## config.mk

```make
export PLATFORM = ihp-sg13g2
export DESIGN_NAME = imm_gen_pipe
export DESIGN_NICKNAME = d
export VERILOG_FILES = /design/src/rtl/imm_gen_pipe.sv
export SDC_FILE = /design/constraint.sdc
export NUM_CORES = 1
export LEC_CHECK = 0
export BUFFER_PORTS_ARGS = -buffer_cell sg13g2_buf_1
export CAP_MARGIN = 20
export CORE_UTILIZATION = 45
export DETAILED_ROUTE_END_ITERATION = 8
export GPL_ROUTABILITY_DRIVEN = 0
export PLACE_DENSITY = 0.83
export REMOVE_ABC_BUFFERS = 1
export SYNTH_ARGS = -nofsm -noshare
export SYNTH_HDL_FRONTEND = slang
export SYNTH_SLANG_ARGS = --single-unit
```

## constraint.sdc

```tcl
create_clock -name clk -period 1.4 [get_ports clk]
set_input_delay 0.28 -clock clk [delete_from_list [all_inputs] [get_ports clk]]
set_output_delay 0.28 -clock clk [all_outputs]
set_load 0.01 [all_outputs]
```

## src/rtl/imm_gen_pipe.sv

```systemverilog
// rtl/imm_gen_pipe.sv - pipelined RISC-V immediate generator with 2-entry skid buffer
module imm_gen_pipe #(
    parameter int XLEN  = 64,
    parameter int TAG_W = 32,
    parameter int CNT_W = 16
) (
    input  logic             clk,
    input  logic             reset,
    input  logic             in_valid,
    output logic             in_ready,
    input  logic [31:0]      in_instr,
    input  logic [TAG_W-1:0] in_tag,
    output logic             out_valid,
    input  logic             out_ready,
    output logic [XLEN-1:0]  out_imm,
    output logic [2:0]       out_fmt,
    output logic [TAG_W-1:0] out_tag,
    output logic             out_illegal,
    output logic [CNT_W-1:0] illegal_cnt
);

    localparam logic [2:0] FMT_NONE  = 3'd0;
    localparam logic [2:0] FMT_I     = 3'd1;
    localparam logic [2:0] FMT_S     = 3'd2;
    localparam logic [2:0] FMT_B     = 3'd3;
    localparam logic [2:0] FMT_U     = 3'd4;
    localparam logic [2:0] FMT_J     = 3'd5;
    localparam logic [2:0] FMT_SHAMT = 3'd6;

    typedef enum logic [1:0] {
        ST_EMPTY = 2'd0,
        ST_ONE   = 2'd1,
        ST_TWO   = 2'd2
    } state_t;

    typedef struct packed {
        logic [XLEN-1:0]  imm;
        logic [2:0]       fmt;
        logic [TAG_W-1:0] tag;
        logic             illegal;
    } entry_t;

    state_t state, state_n;
    entry_t r0, r1, d_entry;

    logic load_r0_in;
    logic load_r1_in;
    logic move_r1_r0;
    logic accept;
    logic pop;

    // Decode fields; every immediate is formed at 64 bits and truncated to XLEN
    logic [6:0]  opcode;
    logic [2:0]  funct3;
    logic        sgn;
    logic        is_shift;
    logic [63:0] imm_i, imm_s, imm_b, imm_u, imm_j;
    logic [63:0] imm64;
    logic [2:0]  d_fmt;
    logic        d_illegal;

    assign opcode   = in_instr[6:0];
    assign funct3   = in_instr[14:12];
    assign sgn      = in_instr[31];
    assign is_shift = (funct3 == 3'b001) || (funct3 == 3'b101);

    assign imm_i = {{52{sgn}}, in_instr[31:20]};
    assign imm_s = {{52{sgn}}, in_instr[31:25], in_instr[11:7]};
    assign imm_b = {{51{sgn}}, in_instr[31], in_instr[7], in_instr[30:25], in_instr[11:8], 1'b0};
    assign imm_u = {{32{sgn}}, in_instr[31:12], 12'b0};
    assign imm_j = {{43{sgn}}, in_instr[31], in_instr[19:12], in_instr[20], in_instr[30:21], 1'b0};

    // Opcode decode: select format and immediate, flag unrecognised opcodes
    always_comb begin
        imm64     = 64'd0;
        d_fmt     = FMT_NONE;
        d_illegal = 1'b0;
        case (opcode)
            7'b0010011: begin
                if (is_shift) begin
                    d_fmt = FMT_SHAMT;
                    if (XLEN == 64) begin
                        imm64 = {58'd0, in_instr[25:20]};
                    end else begin
                        imm64 = {59'd0, in_instr[24:20]};
                    end
                end else begin
                    d_fmt = FMT_I;
                    imm64 = imm_i;
                end
            end
            7'b0000011, 7'b1100111, 7'b1110011: begin
                d_fmt = FMT_I;
                imm64 = imm_i;
            end
            7'b0011011: begin
                if (XLEN == 64) begin
                    if (is_shift) begin
                        d_fmt = FMT_SHAMT;
                        imm64 = {59'd0, in_instr[24:20]};
                    end else begin
                        d_fmt = FMT_I;
                        imm64 = imm_i;
                    end
                end else begin
                    d_illegal = 1'b1;
                end
            end
            7'b0100011: begin
                d_fmt = FMT_S;
                imm64 = imm_s;
            end
            7'b1100011: begin
                d_fmt = FMT_B;
                imm64 = imm_b;
            end
            7'b0110111, 7'b0010111: begin
                d_fmt = FMT_U;
                imm64 = imm_u;
            end
            7'b1101111: begin
                d_fmt = FMT_J;
                imm64 = imm_j;
            end
            7'b0110011: begin
                d_fmt = FMT_NONE;
            end
            7'b0111011: begin
                d_illegal = (XLEN != 64);
            end
            default: begin
                d_illegal = 1'b1;
            end
        endcase
    end

    assign d_entry.imm     = imm64[XLEN-1:0];
    assign d_entry.fmt     = d_fmt;
    assign d_entry.tag     = in_tag;
    assign d_entry.illegal = d_illegal;

    // Handshake strobes; in_ready depends on registered occupancy only
    assign in_ready  = (state != ST_TWO);
    assign out_valid = (state != ST_EMPTY);
    assign accept    = in_valid & in_ready;
    assign pop       = out_valid & out_ready;

    // Occupancy state register
    always_ff @(posedge clk) begin
        if (reset) begin
            state <= ST_EMPTY;
        end else begin
            state <= state_n;
        end
    end

    // Next occupancy and register load selects
    always_comb begin
        state_n    = state;
        load_r0_in = 1'b0;
        load_r1_in = 1'b0;
        move_r1_r0 = 1'b0;
        case (state)
            ST_EMPTY: begin
                if (accept) begin
                    load_r0_in = 1'b1;
                    state_n    = ST_ONE;
                end
            end
            ST_ONE: begin
                if (accept && pop) begin
                    load_r0_in = 1'b1;
                end else if (accept) begin
                    load_r1_in = 1'b1;
                    state_n    = ST_TWO;
                end else if (pop) begin
                    state_n    = ST_EMPTY;
                end
            end
            ST_TWO: begin
                if (pop) begin
                    move_r1_r0 = 1'b1;
                    state_n    = ST_ONE;
                end
            end
            default: begin
                state_n = ST_EMPTY;
            end
        endcase
    end

    // Output register R0 and skid register R1
    always_ff @(posedge clk) begin
        if (reset) begin
            r0 <= '0;
            r1 <= '0;
        end else begin
            if (load_r0_in) begin
                r0 <= d_entry;
            end else if (move_r1_r0) begin
                r0 <= r1;
            end
            if (load_r1_in) begin
                r1 <= d_entry;
            end
        end
    end

    // Saturating count of accepted illegal opcodes
    always_ff @(posedge clk) begin
        if (reset) begin
            illegal_cnt <= '0;
        end else if (accept && d_illegal && (illegal_cnt != {CNT_W{1'b1}})) begin
            illegal_cnt <= illegal_cnt + 1'b1;
        end
    end

    assign out_imm     = r0.imm;
    assign out_fmt     = r0.fmt;
    assign out_tag     = r0.tag;
    assign out_illegal = r0.illegal;

endmodule

```

Word level (Yosys, flattened, before mapping)
Cells that the tools add are included.

cells by class
  add/sub/neg operators = 1
  shift operators = 0
  reduce and logical (&&, ||, !) cells = 12
  div/mod/pow operators = 0
  bitwise logic cells = 2
  equality and inequality tests = 22
  multiply operators = 0
  order comparisons = 0
  muxes and demuxes = 21

operators with widths
  kind                                                  number
  case mux 64 bit (7 select lines)                      1
  2-to-1 mux 100 bit                                    2
  2-to-1 mux 64 bit                                     2
  equality test 7 x 6 -> 1 bit (second input constant)  4
  equality test 7 bit (second input constant)           4
  equality test 7 x 5 -> 1 bit (second input constant)  3
  case mux 3 bit (6 select lines)                       1
  adder 16 x 1 -> 16 bit (second input constant)        1
  != test 16 bit (second input constant)                1
  OR reduction 12 bit                                   1
  2-to-1 mux 2 bit                                      5
  != test 2 bit (second input constant)                 4
  equality test 7 x 2 -> 1 bit (second input constant)  1
  2-to-1 mux 1 bit                                      7
  case mux 2 bit (3 select lines)                       1
  AND reduction 4 bit                                   1
  nonzero test 2 bit                                    2
  OR reduction 2 bit                                    2
  equality test 3 x 1 -> 1 bit (second input constant)  1
  equality test 3 bit (second input constant)           1
  logical AND 1 bit                                     3
  2-to-1 mux 3 bit                                      1
  != test 3 bit (second input constant)                 1
  OR reduction 3 bit                                    1
  6 further kinds                                       7

storage, ports and cells
  bits in latches = 0
  input port bits = 68
  bits in registers = 218
  bits in read-only memories = 0
  memories kept = 0
  RAM bits = 0
  logic and storage cells = 68
  output and inout port bits = 118

Longest topological paths before layout
Gate-level depths: netlist (run 1).

  word-level depth = 6
  gate-level depth with buffers = 10
  depth with buffers taken out = 7

Least setup slack after synthesis (run 1)
Ideal clock, no wire load.

  path type = input port to flip-flop
  start = input port in_instr[6]
  end = register r0, in the netlist out_imm[22]
  required time = 1.281 ns
  buffers on the path = 3
  setup slack = -0.014 ns
  arrival time = 1.295 ns
  stages = 9
  library setup time = 0.119 ns
  cells stage by stage = buf_4 -> nand3_1 -> o21ai_1 -> a221oi_1 -> nand3_1 -> buf_8 -> and4_2 -> buf_8 -> or2_1

on the way
  word-level cells in the longest chain between the ends = 4
  elaborated cells between the ends (all ways) = 14
  classes of those cells = eq/ne (10); mux (2); reduce/logical (2)

ends and longest elaborated chain
  what                                                             RTL line  text
  from (decl)                                                      11        input logic [31:0] in_instr,
  equality test 7 x 2 -> 1 bit (tied with other cells)             78        case (opcode)
  OR reduction 3 bit / OR reduction 2 bit (equally long branches)  -
  case mux 64 bit (7 select lines) *                               78
  2-to-1 mux 100 bit *                                             198       if (load_r0_in) begin
  to (signal assigned)                                             199       r0 <= d_entry;
  to (signal assigned)                                             201       r0 <= r1;
  to (decl)                                                        44        entry_t r0, r1, d_entry;

Every way passes the cells marked *; elsewhere a longest branch is shown, timed or not.
A chain may end at the register's enable or synchronous reset.

Worst setup path in the final report (run 1)
  start = register illegal_cnt[5]
  end = register illegal_cnt[1]

on the way
  word-level cells in the longest chain between the ends = 2

ends and longest elaborated chain
  what                    RTL line  text
  from (decl)             19        output logic [CNT_W-1:0] illegal_cnt
  from (signal assigned)  214       illegal_cnt <= illegal_cnt + 1'b1;
  != test 16 bit          213       end else if (accept && d_illegal && (illegal_cnt != {CNT_W{1'b1}})) begin
  logical AND 1 bit       213

No other way between the ends.

==> reports/metrics.cfg, run 1 <==
[floorplanning]
die_w_um=209.6
initial_cell_density_of_the_core_pct=46.27
fp.dieArea_mm2=0.04392
placementRows=45
well_tap_count=0
core_mm2=0.02964
top_level_ports=186
floorplan.die.height_um=209.6

[global_route]
globalRoute.totalOverflow=0
gr-usage-metal4_pct=0.2101
globalRoutemetal3Util_pct=14.61
use_metal2_pct=24.37
grt_start_max_net_pins=17
grtUsageTotal_pct=9.524
first_global_vias=7387
grt_most_used_layer=Metal2
grt_pass1_wl_um=49240
antenna_violations_before_repair=0

[placed_design]
placed_cell_count=1219
placement.setup.worst_slack_ns=-0.1420
postPlaceCellArea_mm2=0.01682
hpwlAfterDp_um=24680
count_of_port_buffers_added_during_placement=185

[route]
dr.first_iter.drc_count=361
detail_route.wirelength_um=31230
detail_route.drc_violations=0
drt-vias-per-instance=5.571
drt.antenna.violating_nets=0
routedWlPerCell_um=24.52
route.vias.total=7097
detailedRoute.firstPassIterationCount=5

[job]
drv.max_cap_violation_count=0

[power_and_ir_drop]
vdd_ir_drop_max_mv=13.82
power.share.sequential_pct=52.6
p_int_mw=9.792
power.leakage_nw=807.0
power.clock.fraction_pct=41.8
share_of_total_power_consumed_by_net_switching_pct=16.81
finalPower_mw=11.77
netSwitchingPower_mw=1.979
comb_power_share_pct=5.6
power.density_mw_per_mm2=639.6

[yosys]
syn-instance-count=834
synthTopCellsByArea=dfrbpq_1, a21oi_1, nand2_1, a22oi_1, buf_1
synthesis.area_mm2=0.01372
netlist-cell-type-count=31
dominantRegCellSynth=dfrbpq_1
synth_seq_area_share_pct=55.02
post_synth.cell_area_avg_um2=16.44
ys_ff_latch=154
yosys_warnings=1
synth_largest_area_cell=dfrbpq_1
synth_top_area_share_pct=55.02

[clock_tree]
cts_max_level=5
tritoncts=built
clock-sinks=154
clkLatencyLatePin_ns=0.38
max-clock-path-buffers=3
worst_setup_hold_path_clk_slew_ns=0.03
clk_root_buffer_cell=buf_8
cts_buffers=49

[timing]
min_period_ns=1.361
whs_ns=0.09191
fanout_violations=1
worst_slew_margin_rel_pct=88.65
drv_slew=0
setup_ws_ns=0.03923
skew_ns=0.01221
setup_viol=0
period_share_pct=97.20
timing.fmax_mhz=734.9
tightest_slew_ns=0.2846
hold_violations_final=0

[hold_path]
worst_hold_path_type=in2reg

[setup_path]
worst_setup_path_end_kind=flip-flop
crit_fanout=4
worst_setup_path_start_kind=flip-flop
critPathRequiredTime_ns=1.65
cp.arrival_ns=1.61
criticalPathCategory=reg2reg

[final_layout]
antenna_cells=0
syn_to_final_growth_pct=34.20
fin_nets=1338
count_of_filler_cells_inserted_in_the_layout=1555
post_layout_nonfiller_instances=1274
final_layout_size_suffix_gt1_share_pct=8.556
final_instance_area_mm2=0.01841

[status]
failing_checks=max-fanout violations
run_status=finished, violations left

## routing by layer
metal   up-vias  wire [µm]
Metal1     3720          -
Metal2     3219      16760
Metal3      158      13540
Metal4        0        930
Metal5        -          0
## final timing paths
check                 start        endpoint  depth (start not counted)  slack [ns]
max          illegal_cnt[5]  illegal_cnt[1]                          6        0.04
min               in_tag[5]           r1[6]                          3        0.09
max reg2reg  illegal_cnt[5]  illegal_cnt[1]                          6        0.04
min reg2reg     out_tag[16]     out_tag[16]                          2        0.29
## flip-flops by register name, summed over array words and instances, names as in the netlist
register     cells
r1              68
illegal_cnt     16
out_tag         32
state            2
out_illegal      1
out_imm         32
out_fmt          3
## synthesized netlist by cell type (12+ instances only)
cell / n
nand2_1: 127
xor2_1: 12
nor2_1: 48
dfrbpq_1: 154
nor3_1: 16
a22oi_1: 77
a21o_1: 14
buf_2: 15
o21ai_1: 52
and2_1: 22
buf_1: 82
nand3_1: 17
or2_1: 16
a21oi_1: 115
## cell usage in the layout, fill, tap and decap left out, types with 15 or more instances in the layout
cell type	n
nor3_1	15
dfrbpq_1	153
nand2_1	127
a21oi_1	115
nand3_1	17
o21ai_1	52
tiehi	154
a22oi_1	77
buf_8	54
buf_2	19
and2_1	22
nor2_1	48
buf_16	16
buf_1	286
or2_1	16
## logic make-up (layout without fill, tap and decap cells)
group                     count (synthesis)  count (layout)  share of synthesized area [%]
xor gates and xnor gates                 12              12                          1.270
buffers and inverters                   112             399                          6.656
AOI/OAI and AO/OA                       266             266                          19.28
other                                     1             154                        0.05293
muxes                                     5               5                         0.6616
DFF                                     154             154                          55.02
and+or+nand+nor                         284             284                          17.06
## power by group through the flow
stage	combinational (mW)	sequential, mW	clock [mW]
2_1_floorplan	0.259	6.25	0
3_3_place_gp	0.634	6.23	0
3_5_place_dp	0.647	6.24	0
4_1_cts	0.652	6.19	4.96
5_1_grt	0.739	6.20	5.16
6_report	0.661	6.19	4.92
## worst max-delay path, stage by stage, from the launching register on
cell and delay [ns]:
dfrbpq_1 0.22, nand4_1 0.29, nor4_1 0.31, nand3_1 0.17
nand3_1 0.09, xor2_1 0.12, nor2_1 0.04
## layout make-up
| class | instances | area (µm²) | area share (%) |
|---|---|---|---|
| clock buffer | 49 | 1504 | 8.172 |
| sequential | 154 | 7546 | 41.00 |
| tie | 154 | 1118 | 6.073 |
| timing repair buffer | 336 | 2889 | 15.69 |
| inverter | 8 | 43.55 | 0.2366 |
| multi-input combinational | 567 | 5273 | 28.65 |
| clock inverter | 6 | 32.66 | 0.1774 |
## per-stage QoR
stage	util (%)	TNS [ns]
floorplan	-	-119.21
global placement	56.77	-3.035
detailed placement	56.77	-5.221
CTS	61.97	0
global route	62.10	-0.01609
finish	62.10	0
## repair_timing
item                                    in CTS  in global routing
gates resized for setup                      2                  6
endpoints found under the setup margin       8                 14
hold buffers                                 0                  0
setup buffers                                0                  0
Note: power is estimated with default switching activity, not from simulation.
==> run 2, diff against run 1 <==
- BUFFER_PORTS_ARGS: -buffer_cell sg13g2_buf_1 -> default
- DONT_BUFFER_PORTS: default -> 1
- PLACE_DENSITY: 0.83 -> 0.76
==> run 2 against run 1 <==
  * The flow still finishes with violations (max-fanout violations)
  * Die area unchanged
  * Largest power group unchanged
  * Critical endpoint is now illegal_cnt[4]
  * Combinational power is 31% lower
  * Setup slack better by 0.010 ns
==> reports/metrics.cfg, run 2 (synthesis results as in run 1) <==
[status]
run_status=finished, violations left  ; unchanged
failing_checks=max-fanout violations  ; unchanged

[final_layout]
layout.cells.most_common_list=dfrbpq_1, tiehi, nand2_1, a21oi_1, a22oi_1  ; was buf_1, tiehi, dfrbpq_1, nand2_1, a21oi_1
final_layout_size_suffix_gt1_share_pct=9.772  ; was 8.556%
syn_to_final_growth_pct=22.38  ; was 34.20%
antenna_cells=0  ; unchanged
max_flop_register=r1  ; unchanged
final_instance_area_mm2=0.01679  ; was 0.01841 mm²
largest_register_ffs=68  ; unchanged
fin_nets=1118  ; was 1,338

[power_and_ir_drop]
vdd_ir_drop_max_mv=28.57  ; was 13.82 mV
finalPower_mw=11.55  ; was 11.77 mW
power.density_mw_per_mm2=688.1  ; was 639.6 mW/mm²
power.leakage_nw=901.7  ; was 807.0 nW

[clock_tree]
max-clock-path-buffers=3  ; unchanged
clock-sinks=154  ; unchanged
clkLatencyLatePin_ns=0.37  ; was 0.38 ns
cts_max_level=5  ; unchanged
worst_setup_hold_path_clk_slew_ns=0.02  ; was 0.03 ns
tritoncts=built  ; unchanged
clk_root_buffer_cell=buf_8  ; unchanged
cts_buffers=49  ; unchanged

[placed_design]
count_of_port_buffers_added_during_placement=0  ; was 185
hpwlAfterDp_um=21790  ; was 24,680 µm
postPlaceCellArea_mm2=0.01510  ; was 0.01682 mm²

[global_route]
grt_start_max_net_pins=117  ; was 17
antenna_violations_before_repair=0  ; unchanged
first_global_vias=6258  ; was 7,387
globalRoute.totalOverflow=0  ; unchanged
grt_pass1_wl_um=44030  ; was 49,240 µm
grtUsageTotal_pct=8.636  ; was 9.524%

[setup_path]
worst_setup_path_end_kind=flip-flop  ; unchanged
reg2reg_depth=6  ; unchanged
criticalPathCategory=reg2reg  ; unchanged
cp.arrival_ns=1.60  ; was 1.61 ns
crit_fanout=5  ; was 4
worst_setup_path_start_kind=flip-flop  ; unchanged
critPathRequiredTime_ns=1.65  ; about the same

[timing]
timing.fmax_mhz=740.5  ; was 734.9 MHz
period_share_pct=96.46  ; was 97.20%
worst_slew_margin_rel_pct=87.36  ; was 88.65%
tightest_slew_ns=0.3169  ; was 0.2846 ns
drv_slew=0  ; unchanged
skew_ns=0.005589  ; was 0.01221 ns
fanout_violations=1  ; unchanged
min_period_ns=1.350  ; was 1.361 ns
hold_violations_final=0  ; unchanged
rsz0062_at_grt=true
setup_viol=0  ; unchanged

[floorplanning]
well_tap_count=0  ; unchanged
floorplan.die.height_um=209.6  ; unchanged
top_level_ports=186  ; unchanged
placementRows=45  ; unchanged
die_w_um=209.6  ; unchanged
core_mm2=0.02964  ; unchanged
initial_cell_density_of_the_core_pct=46.27  ; unchanged
fp.dieArea_mm2=0.04392  ; unchanged

[route]
drt.antenna.violating_nets=0  ; unchanged
detailedRoute.firstPassIterationCount=4  ; was 5
drt-vias-per-instance=5.915  ; was 5.571
detail_route.drc_violations=0  ; unchanged
route.metal3.wl_um=12320  ; was 13,540 µm
routedWlPerCell_um=27.31  ; was 24.52 µm
dr.first_iter.drc_count=382  ; was 361
wl_metal4_um=718  ; was 930 µm
detail_route.wirelength_um=28790  ; was 31,230 µm
metal2Wirelength_um=15750  ; was 16,760 µm
dr.max_layer_used=Metal4  ; unchanged
route.vias.total=6234  ; was 7,097

[hold_path]
worst_hold_path_type=in2reg  ; unchanged
min_delay_path_depth=1  ; was 3

[job]
drv.max_cap_violation_count=0  ; unchanged

==> run 2: changes by cell type in the layout (fill, tap and decap cells not counted), moves of 3 or more <==
cell           previous run  this run
buf_8                    54        50
buf_4                    10         7
buf_1                   286        66
dlygate4sd3_1             0         6
==> run 2: path summary, 6_finish.rpt <==
path | startpoint | end | slack (ns)
worst max-delay path | illegal_cnt[8] | illegal_cnt[4] | 0.05
worst min-delay path | reset | out_fmt[0] | 0.02
worst max register to register | illegal_cnt[8] | illegal_cnt[4] | 0.05
worst min register to register | r1[18] | r1[18] | 0.30
==> run 2: critical path, stage by stage, from the launching register on <==
cell	delay, ns
dfrbpq_1	0.25
nand4_1	0.32
nor4_2	0.24
nor2_1	0.14
nand3_1	0.09
xor2_1	0.14
nor2_1	0.05
==> run 2: metal layers <==
layer | global-route usage [%] | up-vias
Metal1 | - | 3286
Metal2 | 22.34 | 2816
Metal3 | 13.14 | 132
Metal4 | 0.09006 | 0
Metal5 | 0 | -
==> run 2: final cells by class <==
type	count	area (µm²)
fillers	1583	12850
flip-flops and latches	154	7544
multi-input cells	567	5282
clock buffers	49	1504
repair buffers	116	1261
tie cells	154	1118
inverters	8	43.55
clock inverters	6	32.66
==> run 2: metrics by stage <==
stage / hold slack (ns) / worst slack (ns) / std cells / setup TNS [ns] / utilization, %
2_1_floorplan: 0.2631 / -1.360 / 883 / -119.21 / -
3_3_place_gp: 0.2868 / -0.01276 / 990 / -0.09987 / 50.92
3_5_place_dp: 0.2918 / -0.07033 / 991 / -1.135 / 50.95
4_1_cts: 0.0002114 / 0.02227 / 1051 / 0 / 56.35
5_1_grt: 0.0005577 / -0.03377 / 1054 / -0.07859 / 56.63
6_report: 0.02175 / 0.04958 / 1054 / 0 / 56.63
==> run 2: repair_timing <==
action | CTS | global route
endpoints found under the setup margin | 8 | 12
hold buffers | 3 | 3
hold endpoints to repair | 3 | 3
gates resized for setup | 0 | 6
cloned | 0 | 0
setup buffers | 2 | 0
pin swaps | 1 | 0
==> run 2: report_power, final <==
| part | switching (mW) | internal (mW) |
|---|---|---|
| clock | 1.48 | 3.40 |
| sequential | 0.0755 | 6.14 |
| combinational | 0.275 | 0.184 |
==> run 3, diff against run 2 <==
- CORE_ASPECT_RATIO: default -> 0.7
==> run 3 against run 2 <==
  * The run ends with negative hold slack, max-fanout violations unresolved
  * Utilization fell by 0.32 points
  * Setup slack improved by 0.049 ns
  * Critical path depth rose by 1
  * Combinational power rose by 2%
  * Worst hold slack got worse by 0.035 ns
  * Die area rose by 0.44%
  * Power rose by 0.47%
  * Via count rose by 1.3%
==> reports/metrics.cfg, run 3 (synthesis results as in run 1) <==
[status]
run_status=finished, violations left  ; unchanged
failing_checks=negative hold slack, max-fanout violations  ; was max-fanout violations

[hold_path]
worst_hold_path_type=in2reg  ; unchanged
holdCritStartpoint=reset  ; unchanged
min_delay_path_depth=1  ; unchanged
whs_endpoint=out_imm[19]  ; was out_fmt[0]

[final_layout]
largest_register_ffs=68  ; unchanged
count_of_filler_cells_inserted_in_the_layout=1584  ; was 1,583
layout.cells.most_common_list=dfrbpq_1, tiehi, nand2_1, a21oi_1, a22oi_1  ; unchanged
syn_to_final_growth_pct=22.86  ; was 22.38%
final_layout_size_suffix_gt1_share_pct=9.390  ; was 9.772%
antenna_cells=0  ; unchanged
final_util_pct=56.31  ; was 56.63%
max_flop_register=r1  ; unchanged
fin_nets=1129  ; was 1,118
final_instance_area_mm2=0.01685  ; was 0.01679 mm²

[timing]
hold_violations_final=30  ; was 0
worst_slew_margin_rel_pct=88.45  ; was 87.36%
setup_ws_ns=0.09898  ; was 0.04958 ns
timing.fmax_mhz=768.6  ; was 740.5 MHz
fanout_violations=1  ; unchanged
rsz0062_at_grt=false  ; was true
setup-tns-final_ns=0  ; unchanged
skew_ns=0.006009  ; was 0.005589 ns
drv_slew=0  ; unchanged
tightest_slew_ns=0.2896  ; was 0.3169 ns
min_period_ns=1.301  ; was 1.350 ns
period_share_pct=92.93  ; was 96.46%
setup_viol=0  ; unchanged
whs_ns=-0.01355  ; was 0.02175 ns

[setup_path]
worst-r2r-setup-slack_ns=0.1  ; was 0.05 ns
reg2reg_depth=7  ; was 6
worstReg2RegStart=state[1]  ; was illegal_cnt[8]
cp.arrival_ns=1.54  ; was 1.60 ns
criticalPathCategory=reg2reg  ; unchanged
crit_fanout=8  ; was 5
worst_setup_path_start_kind=flip-flop  ; unchanged
worst_setup_path_end_kind=flip-flop  ; unchanged
critPathRequiredTime_ns=1.64  ; was 1.65 ns
reg2reg_to=out_tag[11]  ; was illegal_cnt[4]

[global_route]
first_global_vias=6608  ; was 6,258
use_metal2_pct=21.14  ; was 22.34%
gr-usage-metal4_pct=0.04857  ; was 0.09006%
grt_start_max_net_pins=117  ; unchanged
globalRoute.totalOverflow=0  ; unchanged
grt_most_used_layer=Metal2  ; unchanged
antenna_violations_before_repair=0  ; unchanged
grt_pass1_wl_um=45920  ; was 44,030 µm
grtUsageTotal_pct=8.925  ; was 8.636%
globalRoutemetal3Util_pct=15.03  ; was 13.14%

[clock_tree]
tritoncts=built  ; unchanged
cts_max_level=5  ; unchanged
cts_post_setup_buffers_inserted=0  ; was 2
cts_buffers=49  ; unchanged
clkLatencyLatePin_ns=0.37  ; about the same
clock-sinks=154  ; unchanged
max-clock-path-buffers=3  ; unchanged
worst_setup_hold_path_clk_slew_ns=0.03  ; was 0.02 ns
clk_root_buffer_cell=buf_8  ; unchanged

[power_and_ir_drop]
power.density_mw_per_mm2=688.7  ; was 688.1 mW/mm²
vdd_ir_drop_max_mv=10.14  ; was 28.57 mV
power.leakage_nw=923.4  ; was 901.7 nW

[route]
detail_route.wirelength_um=29780  ; was 28,790 µm
route.vias.total=6312  ; was 6,234
drt-vias-per-instance=5.927  ; was 5.915
detail_route.drc_violations=0  ; unchanged
dr.first_iter.drc_count=399  ; was 382
detailedRoute.firstPassIterationCount=4  ; unchanged
routedWlPerCell_um=27.96  ; was 27.31 µm
drt.antenna.violating_nets=0  ; unchanged

[job]
drv.max_cap_violation_count=0  ; unchanged

[floorplanning]
well_tap_count=0  ; unchanged
placementRows=38  ; was 45
fp.dieArea_mm2=0.04412  ; was 0.04392 mm²
core_mm2=0.02992  ; was 0.02964 mm²
top_level_ports=186  ; unchanged
floorplan.die.height_um=181.1  ; was 209.6 µm
die_w_um=243.7  ; was 209.6 µm
initial_cell_density_of_the_core_pct=45.83  ; was 46.27%

[placed_design]
placement.setup.worst_slack_ns=-0.08485  ; was -0.07033 ns
count_of_port_buffers_added_during_placement=0  ; unchanged
hpwlAfterDp_um=22350  ; was 21,790 µm
postPlaceCellArea_mm2=0.01514  ; was 0.01510 mm²

## run 3: cell types whose count changed in the layout (fill, tap and decap cells not counted), sizes merged
cell	previous run	this run
buf	159	166
dlygate4sd3	6	10
## run 3: metal layers
layer / vias up / wire length (µm)
Metal5: - / 0
Metal4: 0 / 487
Metal3: 117 / 13850
Metal2: 2890 / 15440
Metal1: 3305 / -
## run 3: stage by stage
stage | total power, mW | instances
6_report | 11.60 | 1065
5_1_grt | 11.95 | 1065
4_1_cts | 11.65 | 1062
3_5_place_dp | 6.712 | 1000
3_3_place_gp | 6.699 | 1000
2_1_floorplan | 6.507 | 883
## run 3: how the worst max path moves through the flow
stage / endpoint / slack [ns] / depth (start not counted) / from
floorplan: r1[42] / -1.36 / 5 / in_valid
global placement: out_imm[5] / -0.01 / 7 / in_instr[6]
detailed placement: r1[43] / -0.08 / 7 / in_instr[6]
CTS: illegal_cnt[10] / 0.07 / 9 / state[1]
global route: out_tag[23] / 0.001 / 7 / state[1]
finish: out_tag[11] / 0.1 / 7 / state[1]
## run 3: layout make-up
class / instances / area (µm²) / share of cell area (%)
tie cells: 154 / 1118 / 6.633
repair buffers: 127 / 1350 / 8.011
flip-flops and latches: 154 / 7544 / 44.77
multi-input cells: 567 / 5258 / 31.20
clock inverters: 6 / 32.66 / 0.1938
clock buffers: 49 / 1504 / 8.926
inverters: 8 / 43.55 / 0.2584
## run 3: timing repair
item / 4_1_cts / 5_1_grt
endpoints found under the setup margin: 0 / 3
resized for setup: 0 / 3
hold buffers: 7 / 3
hold endpoints to repair: 7 / 8
## run 3: report_power, final
group	total, mW	internal (mW)	switching, mW
logic	0.469	0.187	0.281
registers	6.22	6.14	0.0803
clock network	4.91	3.40	1.51
## run 3: worst max-delay path, stage by stage (launching register included)
cell and delay [ns]:
dfrbpq_1 0.21, nor2b_1 0.16, and2_1 0.15, buf_2 0.16, buf_2 0.13, buf_1 0.17
a22oi_1 0.11, a21oi_1 0.08
